===== src/rtl/ssd_arb_if.sv =====
// Bundle between the requester logic and the display arbiter: level
// requests, three 28-bit segment patterns, and the arbiter's grant, status and digit outputs.
interface ssd_arb_if;
  logic [2:0]  req;
  logic [27:0] pat0;
  logic [27:0] pat1;
  logic [27:0] pat2;
  logic [2:0]  grant;
  logic [2:0]  done;
  logic        busy;
  logic [6:0]  digit0;
  logic [6:0]  digit1;
  logic [6:0]  digit2;
  logic [6:0]  digit3;

  modport master (
    output req, pat0, pat1, pat2,
    input  grant, done, busy, digit0, digit1, digit2, digit3
  );

  modport slave (
    input  req, pat0, pat1, pat2,
    output grant, done, busy, digit0, digit1, digit2, digit3
  );
endinterface


===== src/rtl/ssd_display_arbiter.sv =====
// Shares the 4-digit seven-segment path between three requesters (2 preempts, 0/1 round-robin).
// Optional alert blink is enabled by defining SSD_ARB_BLINK_EN.
module ssd_display_arbiter #(
  parameter int HOLD_CYCLES  = 1000,
  parameter int GAP_CYCLES   = 2,
  parameter int BLINK_PERIOD = 250
) (
  input logic      clk,
  input logic      reset,
  ssd_arb_if.slave bus
);
  // state | meaning
  // IDLE  | no owner, display blank, waiting for a request
  // SHOW  | owner's pattern on the digits, hold counter running
  // GAP   | blank separation between owners, then re-arbitrate
  typedef enum logic [1:0] {IDLE, SHOW, GAP} state_t;

  localparam int HW = (HOLD_CYCLES > 1) ? $clog2(HOLD_CYCLES) : 1;
  localparam int GW = (GAP_CYCLES > 1) ? $clog2(GAP_CYCLES) : 1;
  localparam logic [HW-1:0] HOLD_LAST = HW'(HOLD_CYCLES - 1);
  localparam logic [GW-1:0] GAP_LAST  = GW'(GAP_CYCLES - 1);

  state_t        state;
  logic [1:0]    owner;
  logic [HW-1:0] hold_cnt;
  logic [GW-1:0] gap_cnt;
  logic          rr_last;
  logic [2:0]    grant_r;
  logic [2:0]    done_r;
  logic          busy_r;
  logic [27:0]   seg_r;

  logic        win_valid;
  logic [1:0]  win_idx;
  logic [27:0] pat_win;
  logic [27:0] pat_own;
  logic        owner_req;
  logic        other_req;
  logic        preempt;
  logic        gap_end;
  logic        start;
  logic        rel_done;
  logic        rel_pre;
  logic        blank_next;

  function automatic logic [2:0] onehot(input logic [1:0] i);
    return 3'b001 << i;
  endfunction

  function automatic logic [27:0] pick_pat(input logic [1:0] i, input logic [27:0] p0,
                                           input logic [27:0] p1, input logic [27:0] p2);
    case (i)
      2'd0:    return p0;
      2'd1:    return p1;
      default: return p2;
    endcase
  endfunction

  always_comb begin
    win_valid = |bus.req;
    win_idx   = 2'd0;
    if (bus.req[2])                    win_idx = 2'd2;
    else if (bus.req[0] && bus.req[1]) win_idx = rr_last ? 2'd0 : 2'd1;
    else if (bus.req[1])               win_idx = 2'd1;
  end

  assign pat_win   = pick_pat(win_idx, bus.pat0, bus.pat1, bus.pat2);
  assign pat_own   = pick_pat(owner, bus.pat0, bus.pat1, bus.pat2);
  assign owner_req = |(bus.req & onehot(owner));
  assign other_req = |(bus.req & ~onehot(owner));
  assign preempt   = bus.req[2] && (owner != 2'd2);
  assign gap_end   = (state == GAP) && (gap_cnt == GAP_LAST);
  assign start     = ((state == IDLE) || gap_end) && win_valid;
  // A preempt outranks the hold-expiry release, so it never pulses done.
  assign rel_done  = (state == SHOW) &&
                     (!owner_req || (!preempt && (hold_cnt == HOLD_LAST) && other_req));
  assign rel_pre   = (state == SHOW) && owner_req && preempt;

`ifdef SSD_ARB_BLINK_EN
  localparam int BW = (BLINK_PERIOD > 1) ? $clog2(BLINK_PERIOD) : 1;
  localparam logic [BW-1:0] BLINK_LAST = BW'(BLINK_PERIOD - 1);
  logic [BW-1:0] blink_cnt;
  logic          blink_off;

  always_ff @(posedge clk) begin
    if (reset || start) begin
      blink_cnt <= '0;
      blink_off <= 1'b0;
    end else if (blink_cnt == BLINK_LAST) begin
      blink_cnt <= '0;
      blink_off <= ~blink_off;
    end else begin
      blink_cnt <= blink_cnt + 1'b1;
    end
  end

  assign blank_next = (owner == 2'd2) && (blink_off ^ (blink_cnt == BLINK_LAST));
`else
  assign blank_next = 1'b0;
`endif

  always_ff @(posedge clk) begin
    if (reset) begin
      state    <= IDLE;
      owner    <= 2'd0;
      hold_cnt <= '0;
      gap_cnt  <= '0;
      rr_last  <= 1'b1;
      grant_r  <= 3'b000;
      done_r   <= 3'b000;
      busy_r   <= 1'b0;
      seg_r    <= '1;
    end else begin
      done_r <= 3'b000;
      if (start) begin
        state    <= SHOW;
        owner    <= win_idx;
        grant_r  <= onehot(win_idx);
        busy_r   <= 1'b1;
        hold_cnt <= '0;
        seg_r    <= pat_win;
      end else if (rel_done || rel_pre) begin
        state   <= GAP;
        gap_cnt <= '0;
        grant_r <= 3'b000;
        busy_r  <= 1'b1;
        seg_r   <= '1;
        if (rel_done) begin
          done_r <= onehot(owner);
          if (owner != 2'd2) rr_last <= owner[0];
        end
      end else begin
        case (state)
          SHOW: begin
            hold_cnt <= (hold_cnt == HOLD_LAST) ? '0 : hold_cnt + 1'b1;
            seg_r    <= blank_next ? '1 : pat_own;
          end
          GAP: begin
            if (gap_end) begin
              state  <= IDLE;
              busy_r <= 1'b0;
            end else begin
              gap_cnt <= gap_cnt + 1'b1;
            end
          end
          default: begin
            state   <= IDLE;
            grant_r <= 3'b000;
            busy_r  <= 1'b0;
            seg_r   <= '1;
          end
        endcase
      end
    end
  end

  assign bus.grant  = grant_r;
  assign bus.done   = done_r;
  assign bus.busy   = busy_r;
  assign bus.digit0 = seg_r[6:0];
  assign bus.digit1 = seg_r[13:7];
  assign bus.digit2 = seg_r[20:14];
  assign bus.digit3 = seg_r[27:21];
endmodule


===== src/flat_wrapper.sv =====
// flat-port wrapper written by rule: the top's interface ports become plain ports
module ssd_display_arbiter_flat 
#(
  parameter int HOLD_CYCLES  = 1000,
  parameter int GAP_CYCLES   = 2,
  parameter int BLINK_PERIOD = 250
)
  (clk, reset, bus_req, bus_pat0, bus_pat1, bus_pat2, bus_grant, bus_done, bus_busy, bus_digit0, bus_digit1, bus_digit2, bus_digit3);
  ssd_arb_if bus_i ();
  input logic clk;
  input logic reset;
  input wire logic [$bits(bus_i.req)-1:0] bus_req;
  input wire logic [$bits(bus_i.pat0)-1:0] bus_pat0;
  input wire logic [$bits(bus_i.pat1)-1:0] bus_pat1;
  input wire logic [$bits(bus_i.pat2)-1:0] bus_pat2;
  output wire logic [$bits(bus_i.grant)-1:0] bus_grant;
  output wire logic [$bits(bus_i.done)-1:0] bus_done;
  output wire logic [$bits(bus_i.busy)-1:0] bus_busy;
  output wire logic [$bits(bus_i.digit0)-1:0] bus_digit0;
  output wire logic [$bits(bus_i.digit1)-1:0] bus_digit1;
  output wire logic [$bits(bus_i.digit2)-1:0] bus_digit2;
  output wire logic [$bits(bus_i.digit3)-1:0] bus_digit3;
  assign bus_i.req = bus_req;
  assign bus_i.pat0 = bus_pat0;
  assign bus_i.pat1 = bus_pat1;
  assign bus_i.pat2 = bus_pat2;
  assign bus_grant = bus_i.grant;
  assign bus_done = bus_i.done;
  assign bus_busy = bus_i.busy;
  assign bus_digit0 = bus_i.digit0;
  assign bus_digit1 = bus_i.digit1;
  assign bus_digit2 = bus_i.digit2;
  assign bus_digit3 = bus_i.digit3;
  ssd_display_arbiter #(.HOLD_CYCLES(HOLD_CYCLES), .GAP_CYCLES(GAP_CYCLES), .BLINK_PERIOD(BLINK_PERIOD)) u_core (.clk(clk), .reset(reset), .bus(bus_i));
endmodule

===== config.mk =====
export PLATFORM = ihp-sg13g2
export DESIGN_NAME = ssd_display_arbiter_flat
export DESIGN_NICKNAME = d
export VERILOG_FILES = /design/src/rtl/ssd_arb_if.sv /design/src/rtl/ssd_display_arbiter.sv /design/src/flat_wrapper.sv
export SDC_FILE = /design/constraint.sdc
export NUM_CORES = 1
export LEC_CHECK = 0
export ABC_AREA = 1
export BUFFER_PORTS_ARGS = -buffer_cell sg13g2_buf_2
export CORE_MARGIN = 25
export CORE_UTILIZATION = 42
export DETAILED_ROUTE_END_ITERATION = 8
export HOLD_SLACK_MARGIN = 0.12
export PLACE_DENSITY = 0.69
export SYNTH_ARGS = -nofsm -noshare
export SYNTH_HDL_FRONTEND = slang
export SYNTH_SLANG_ARGS = --single-unit

===== constraint.sdc =====
create_clock -name clk -period 1.6 [get_ports clk]
set_input_delay 0.08 -clock clk [delete_from_list [all_inputs] [get_ports clk]]
set_output_delay 0.08 -clock clk [all_outputs]
set_load 0.02 [all_outputs]

## Word level (Yosys, flattened, before mapping)

Index checks and enable logic that the tools add are counted.

- Register bits after elaboration: 51
- Output and inout bits: 35
- Logic and storage cells: 86

- Add/sub/neg operators: 2
- Equal/unequal tests: 13
- Shift operators: 2
- Mux-type cells: 24
- Bitwise gates (word level): 6
- Reductions and logical operators: 29

Operator list:

| cell | number |
|---|---|
| $pmux W28 S2 | 3 |
| $mux W28 | 2 |
| $add A10 B1 Y10 const B | 1 |
| $eq A10 B10 Y1 const B | 1 |
| $mux W10 | 1 |
| $logic_and A1 B1 Y1 | 9 |
| $mux W1 | 9 |
| $mux W3 | 3 |
| $ne A3 B2 Y1 const B | 3 |
| $reduce_or A3 Y1 | 3 |
| $mux W2 | 4 |
| $and A3 B3 Y3 | 2 |
| $eq A2 B1 Y1 const B | 3 |
| $logic_not A2 Y1 | 3 |
| $ne A2 B2 Y1 const B | 3 |
| $reduce_and A2 Y1 | 3 |
| $shl A1 B2 Y3 const A | 2 |
| $ne A4 B2 Y1 const B | 1 |
| $pmux W2 S2 | 1 |
| $reduce_and A4 Y1 | 1 |
| $reduce_or A2 Y1 | 2 |
| $reduce_or A4 Y1 | 1 |
| $logic_or A1 B1 Y1 | 3 |
| $ne A3 B1 Y1 const B | 1 |
| other kinds (8) | 11 |

## Depth between registers and ports, before layout

Gate-level depths: netlist of run 1.

- Depth after elaboration: 10
- Mapped depth: 14
- Gate-level depth less buffers: 11

## Worst setup path before layout of run 1

No wires, ideal clock.

- Path kind: register to register
- Start point: reg u_core.owner[0]
- End point: reg u_core.hold_cnt[4]
- Data arrival time: 1.018 ns
- Required time: 1.479 ns
- Setup slack: 0.461 ns
- Cell stages (with the launch flop): 13
- Path buffers: 3
- Period minus slack after synthesis: 1.139 ns
- Cell sequence: dfrbpq_1 > buf_8 > nor2_2 > nor2_1 > nor2_1 > nor2b_1 > a21oi_2 > nand3_1 > buf_4 > buf_8 > nor2b_2 > a21oi_1 > nor2_1

- Cells in the longest elaborated chain, start to end: 10

RTL lines:

| what | line | text |
|---|---|---|
| from (decl) | ssd_display_arbiter.sv:24 | `logic [1:0] owner;` |
| from (signal assigned) | ssd_display_arbiter.sv:117 | `owner <= win_idx;` |
| $shl A1 B2 Y3 / $ne A2 B2 Y1 (equally long branches) | ssd_display_arbiter.sv:47, ssd_display_arbiter.sv:71 |  |
| $not A3 Y3 / $logic_and A1 B1 Y1 (equally long branches) | ssd_display_arbiter.sv:70, ssd_display_arbiter.sv:71 |  |
| $and A3 B3 Y3 / $logic_not A1 Y1 (equally long branches) | ssd_display_arbiter.sv:70, ssd_display_arbiter.sv:76 |  |
| $reduce_or A3 Y1 / $logic_and A1 B1 Y1 (equally long branches) | ssd_display_arbiter.sv:70, ssd_display_arbiter.sv:76 |  |
| $logic_and A1 B1 Y1 | ssd_display_arbiter.sv:76 | `(!owner_req \|\| (!preempt && (hold_cnt == HOLD_LAST) && other_req));` |
| $logic_or A1 B1 Y1 | ssd_display_arbiter.sv:76 |  |
| $logic_and A1 B1 Y1 | ssd_display_arbiter.sv:75 | `assign rel_done = (state == SHOW) &&` |
| $logic_or A1 B1 Y1 (*) | ssd_display_arbiter.sv:122 | `end else if (rel_done \|\| rel_pre) begin` |
| $not A1 Y1 (no line) (*) | -- |  |
| $reduce_and A2 Y1 (no line) (*) | -- |  |
| to (signal assigned) | ssd_display_arbiter.sv:135 | `hold_cnt <= (hold_cnt == HOLD_LAST) ? '0 : hold_cnt + 1'b1;` |
| to (decl) | ssd_display_arbiter.sv:25 | `logic [HW-1:0] hold_cnt;` |

Every way passes the cells marked *; elsewhere a longest branch is shown, timed or not.
A chain may end at the register's enable or synchronous reset.

## Worst setup path in the final report of run 1

- Start point: reg u_core.owner[1]
- End point: reg u_core.hold_cnt[5]

Same word-level chain as after synthesis.

==> results of run 1 <==
-- final cells by class --
type                            count  area, sq um  area share [%]
Tie cell                           51          370            4.40
Clock buffer                        9          131            1.55
Sequential cell                    51         2500            29.7
Clock inverter                      5         27.2           0.324
Inverter                           27          163            1.94
Multi-Input combinational cell    375         3500            41.7
Timing Repair Buffer              192         1710            20.4
-- routing by layer --
layer / GRT usage [%] / vias up / wire length, um
Metal3: 12.0 / 153 / 7690
Metal2: 20.7 / 1814 / 9680
Metal5: 0 / - / 0
Metal4: 0.391 / 0 / 887
Metal1: - / 2127 / -
-- synth_stat cells (all sizes together) --
| master | n |
|---|---|
| nand2 | 127 |
| a21oi | 73 |
| dfrbpq | 51 |
| a221oi | 41 |
| buf | 39 |
| nor2 | 36 |
| inv | 27 |
| nor2b | 24 |
| a21o | 20 |
| nand3 | 15 |
| o21ai | 15 |
| nor3 | 9 |
| nand4 | 8 |
| and2 | 3 |
| a22oi | 2 |
| nand3b | 1 |
| tiehi | 1 |
| xnor2 | 1 |
-- logic make-up after synthesis --
logic type / synth area share (%)
and+or+nand+nor: 27.7
AOI/OAI and AO/OA: 25.5
buffers and inverters: 8.41
DFF: 38.1
xor gates and xnor gates: 0.221
other: 0.111
-- per-stage QoR --
stage | utilization, % | hold slack (ns) | setup TNS, ns | setup WS (ns) | std cells
after detailed placement | 53.7 | 0.240 | 0 | 0.0796 | 683
after floorplan | - | 0.216 | 0 | 0.461 | 543
after global routing | 55.9 | 0.126 | -0.0711 | -0.0164 | 710
after global placement | 53.7 | 0.244 | 0 | 0.178 | 683
final | 55.9 | 0.139 | 0 | 0.104 | 710
after CTS | 55.6 | 0.121 | 0 | 0.0578 | 705
-- how the worst max path moves through the flow --
stage / slack [ns] / endpoint / cells after the start
after floorplan: 0.46 / u_core.hold_cnt[4]$_SDFFE_PP0P_ / 12
after global placement: 0.18 / u_core.seg_r[20]$_SDFFE_PP1P_ / 11
after detailed placement: 0.08 / u_core.seg_r[15]$_SDFFE_PP1P_ / 12
after CTS: 0.06 / u_core.seg_r[15]$_SDFFE_PP1P_ / 12
after global routing: -0.02 / u_core.hold_cnt[6]$_SDFFE_PP0P_ / 10
final: 0.10 / u_core.hold_cnt[5]$_SDFFE_PP0P_ / 10
-- timing repair --
| action | in CTS | in global routing |
|---|---|---|
| setup buffers | 0 | 4 |
| gates resized for setup | 0 | 2 |
| setup endpoints to repair | 0 | 28 |
| hold endpoints to repair | 14 | 1 |
| hold buffers | 8 | 1 |
-- power breakdown --
| group | switching (mW) | internal [mW] |
|---|---|---|
| clock network | 0.299 | 0.217 |
| logic | 0.549 | 0.353 |
| registers | 0.0470 | 1.82 |
| total | 0.894 | 2.39 |
-- worst max-delay path: stages (launching register included) --
cell,delay [ns]
dfrbpq_1,0.26
inv_2,0.09
o21ai_1,0.19
nor2b_1,0.16
a21oi_2,0.09
nand3_1,0.13
buf_1,0.11
buf_4,0.13
buf_1,0.10
nand2_1,0.05
a21oi_1,0.07
-- registers in the layout, summed over array words and instances (netlist names) --
register	flops
u_core.seg_r	28
u_core.hold_cnt	10
u_core.bus.done	3
u_core.bus.grant	3
u_core.owner	2
u_core.state	2
u_core.bus.busy	1
u_core.gap_cnt	1
u_core.rr_last	1
==> results.toml, run 1 <==
[outcome]
status = "finished clean"

[clocking]
clock-sinks = 51
cts_max_path_buffers = 2
clk_pin_slew_ns = 0.05
cts_root_buffer = "buf_4"
insertion_delay_ns = 0.24
htree_levels = 3
cts_buffers = 9
cts_tree = "built"

[die]
rows = 32
die_w_um = 175
tap_cells = 0
fp.coreArea_sq_mm = 0.0150
initial_core_util_pct = 43.6
die_area_sq_mm = 0.0306
ios = 124
die_h_um = 175

[finish]
fillers = 937
layout-drive-gt1-share_pct = 22.3
final_cell_mix = "128 x buf_2, 124 x nand2_1, 72 x a21oi_1"
final_common_cell = "buf_2"
fin_area_sq_mm = 0.00841
area_growth_pct = 28.2
antenna_cells = 0
nNetsFinal = 796

[synth]
yosys_warnings = 1
syn_avg_cell_area_sq_um = 13.3
ys_types = 28
yosys.area.top_type = "dfrbpq_1"
synth_area_sq_mm = 0.00656
netlist_instances = 493
yosysSeqAreaShare_pct = 38.1
yosysTopAreaCellShare_pct = 38.1
yosys-top-cells-area = "dfrbpq_1 38%, nand2_1 14%, a21oi_1 10%, a221oi_1 9.1%, a21o_1 3.9%"
synth-seq-cells = 51

[routing]
wl_mm = 18.3
drc_errors = 0
via_per_inst = 5.77
ant_nets = 0
via_count = 4094
wire_per_inst_um = 25.7
initialDrtViolationCount = 272
first_pass_iters = 4

[sta]
finalMaxSlewViolations = 0
drv_fanout = 0
slew_headroom_pct = 90.5
post-route-period-util_pct = 93.5
grt_setup_unrepaired = "yes"
worst_pin_slew_ns = 0.238
period_minus_slack_ns = 1.50
setup_viol = 0
finalHoldViolCount = 0
max_freq_mhz = 668
fin_worst_skew_ns = 0.00873

[min_path]
hold_depth = 5
holdPathEnd = "u_core.seg_r[12]$_SDFFE_PP1P_"
hold_path.class = "primary input to flip-flop"
hp-start = "bus_pat0[12]"

[global_route]
grt_use_total_pct = 8.03
grt_max_degree = 9
overflow = 0
antenna_found_initial = 0
grt_pass1_wl_mm = 28.2
grt_pass1_vias = 4262

[worst_setup_path]
crit_type = "flip-flop to flip-flop"
r2r_cells = 10
required_ns = 1.72
r2r_start = "u_core.owner[1]$_SDFFE_PP0P_"
crit_path_end_kind = "flip-flop"
cp_max_fo = 8
arrival_ns = 1.61
r2r_setup_slack_ns = 0.10
r2r-end = "u_core.hold_cnt[5]$_SDFFE_PP0P_"
crit_path_start_kind = "flip-flop"
cp-startpoint = "u_core.owner[1]$_SDFFE_PP0P_"

[pwr]
power_per_cell_area_mw_per_mm2 = 391
peakVddDrop_v = 0.00678
total_power_mw = 3.29
power.leakage_nw = 443

[placement]
port-buffer-count = 123
hpwlAfterDp_mm = 15.0
place.gp.congestion = 0.558
post_dp_cell_area_sq_mm = 0.00807

[run]
maxCapViolations = 0
Power figures use the tool's default switching activity.
==> run 2, diff against run 1 <==
--- a/config.mk
+++ b/config.mk
@@ -5,13 +5,12 @@
 export SDC_FILE = /design/constraint.sdc
 export NUM_CORES = 1
 export LEC_CHECK = 0
-export ABC_AREA = 1
 export BUFFER_PORTS_ARGS = -buffer_cell sg13g2_buf_2
 export CORE_MARGIN = 25
 export CORE_UTILIZATION = 42
 export DETAILED_ROUTE_END_ITERATION = 8
 export HOLD_SLACK_MARGIN = 0.12
-export PLACE_DENSITY = 0.69
+export PLACE_DENSITY_LB_ADDON = 0.2
 export SYNTH_ARGS = -nofsm -noshare
 export SYNTH_HDL_FRONTEND = slang
 export SYNTH_SLANG_ARGS = --single-unit
==> results.toml, run 2 <==
[outcome]
status = "finished clean"

[placement]
post_dp_cell_area_sq_mm = 0.00821
port-buffer-count = 123
placedCellCount = 649
hpwlAfterDp_mm = 14.6
place.gp.congestion = 0.545

[global_route]
overflow = 0
grt_use_total_pct = 7.50
grt_pass1_wl_mm = 26.9
grt_pass1_vias = 4020
grt_max_degree = 9
antenna_found_initial = 0

[die]
initial_core_util_pct = 43.5
ios = 124
fp.coreArea_sq_mm = 0.0160
rows = 33
tap_cells = 0
die_area_sq_mm = 0.0319
die_h_um = 179
die_w_um = 179

[finish]
top_regs = "u_core.seg_r x28, u_core.hold_cnt x10"
fin_area_sq_mm = 0.00848
final_cell_mix = "135 x buf_2, 99 x o21ai_1, 86 x nand2b_1"
largest_reg_flops = 28
fillers = 968
nNetsFinal = 757
final_common_cell = "buf_2"
antenna_cells = 0
area_growth_pct = 21.9
regMostFlops = "u_core.seg_r"
layout-drive-gt1-share_pct = 23.1
fin_cells = 671

[worst_setup_path]
worstSetupPathDepth = 7
critPathSlowestCell = "dfrbpq_1"
cp_common_cell = "buf_1"
crit_path_start_kind = "flip-flop"
r2r_start = "u_core.owner[1]$_SDFFE_PP0P_"
slowest_delay_ns = 0.26
required_ns = 1.72
cp_top_family = "buffers and inverters"
crit_path_end = "u_core.seg_r[11]$_SDFFE_PP1P_"
worstPathCellList = "buf_1 > buf_2 > buf_1 > buf_1 > o21ai_1 > a221oi_1 > nand2b_1"
cp-startpoint = "u_core.owner[1]$_SDFFE_PP0P_"
arrival_ns = 1.59
crit_buf_inv = 4
crit_path_end_kind = "flip-flop"
r2r-end = "u_core.seg_r[11]$_SDFFE_PP1P_"
crit_type = "flip-flop to flip-flop"
cp_max_fo = 8
r2r_setup_slack_ns = 0.14
r2r_cells = 7

[clocking]
cts_max_path_buffers = 2
cts_root_buffer = "buf_4"
htree_levels = 3
clock-sinks = 51
insertion_delay_ns = 0.24
cts_tree = "built"
clk_pin_slew_ns = 0.05
cts_buffers = 9

[synth]
yosysMostFrequentCell = "o21ai_1"
netlist_instances = 464
yosysSeqAreaShare_pct = 35.9
synth_common_cells = "99 x o21ai_1, 86 x nand2b_1, 51 x a21oi_1, 51 x dfrbpq_1, 29 x mux2_1"
synth-seq-cells = 51
yosys.area.top_type = "dfrbpq_1"
ys_types = 34
synth_area_sq_mm = 0.00695
yosys-top-cells-area = "dfrbpq_1 36%, o21ai_1 13%, nand2b_1 11%, mux2_1 7.6%, a21oi_1 6.7%"
syn_avg_cell_area_sq_um = 15.0
yosys_warnings = 1
ys.flop_type = "dfrbpq_1"
yosysTopAreaCellShare_pct = 35.9

[min_path]
hold_path.class = "primary input to flip-flop"

[sta]
max_freq_mhz = 683
fin_worst_skew_ns = 0.00926
period_minus_slack_ns = 1.46
finalHoldViolCount = 0
setup_viol = 0
drv_fanout = 0
finalMaxSlewViolations = 0
slew_headroom_pct = 87.1
worst_pin_slew_ns = 0.324
post-route-period-util_pct = 91.5
fin_tns_setup_ns = 0
holdWs_ns = 0.133

[pwr]
power.leakage_nw = 504
power_per_cell_area_mw_per_mm2 = 383
peakVddDrop_v = 0.00517
total_power_mw = 3.25

[routing]
ant_nets = 0
drc_errors = 0
via_count = 3870
via_per_inst = 5.77
wire_per_inst_um = 26.6
wl_mm = 17.8
initialDrtViolationCount = 297
first_pass_iters = 4

[run]
maxCapViolations = 0
-- run 2: changes by cell type after synthesis, moves of 6 or more --
cell      change
nand2b_1     +86
a21oi_1      -21
nand2_1     -113
and3_1        +7
o21ai_1      +84
nor2_1       -21
a221oi_1     -13
nand3_1      -11
nor2b_1      -18
mux2_1       +29
nand4_1       -6
a21o_1       -19
inv_1        -17
-- run 2: area by class of cell --
class / count / area (sq um) / area share [%]
inverters: 8 / 45.4 / 0.535
tie cells: 51 / 370 / 4.37
flip-flops and latches: 51 / 2500 / 29.5
multi-input cells: 356 / 3720 / 43.9
clock inverters: 5 / 27.2 / 0.321
repair buffers: 191 / 1680 / 19.9
clock buffers: 9 / 131 / 1.54
-- run 2: worst reg2reg max path, stage delays in order, from the launching register on --
cell and delay (ns):
dfrbpq_1 0.26, buf_1 0.21, buf_2 0.17, buf_1 0.13, buf_1 0.18, o21ai_1 0.12
a221oi_1 0.18, nand2b_1 0.10
-- run 2: cells by family (layout without fill, tap and decap cells) --
logic type                Yosys count  in the layout  synth area share, %
and+or+nand+nor                   143            143                 19.1
buffers and inverters              56            213                 10.5
DFF                                51             51                 35.9
xor gates and xnor gates            3              3                0.626
muxes                              31             31                 8.14
other                               1             51                0.104
AOI/OAI and AO/OA                 179            179                 25.6
-- run 2: power breakdown --
group	internal, mW	switching [mW]
clock network	0.217	0.299
logic	0.391	0.478
registers	1.81	0.0530
total	2.42	0.829
-- run 2: timing repair --
item | in CTS | in global routing
endpoints found under the hold margin | 5 | 0
hold buffers | 4 | 0
setup buffers | 0 | 4
endpoints found under the setup margin | 0 | 24
resized for setup | 0 | 7
-- run 2: how the worst min path moves through the flow --
| stage | start | to | slack (ns) | cells after the start |
|---|---|---|---|---|
| finish | bus_pat2[25] | u_core.seg_r[25]$_SDFFE_PP1P_ | 0.13 | 4 |
| CTS | bus_pat2[25] | u_core.seg_r[25]$_SDFFE_PP1P_ | 0.12 | 4 |
| detailed placement | u_core.rr_last$_SDFFE_PP1P_ | u_core.rr_last$_SDFFE_PP1P_ | 0.30 | 2 |
| global placement | u_core.rr_last$_SDFFE_PP1P_ | u_core.rr_last$_SDFFE_PP1P_ | 0.30 | 2 |
| global route | bus_pat2[25] | u_core.seg_r[25]$_SDFFE_PP1P_ | 0.12 | 4 |
| floorplan | u_core.bus.done[0]$_SDFF_PP0_ | bus_done[0] | 0.27 | 0 |
-- run 2: metal layers --
metal	up-vias	track usage, %	wire, um	part of all wire, %
Metal2	1705	19.3	9570	54
Metal3	111	11.6	7680	43
Metal4	0	0.0143	575	3.2
Metal1	2054	-	-	-
Metal5	-	0	0	0
-- run 2: stage by stage --
stage	util, %	setup slack [ns]
final	53.0	0.136
after global routing	53.0	-0.00366
after CTS	52.8	0.0505
after detailed placement	51.4	0.0820
after global placement	51.4	0.142
after floorplan	-	0.200
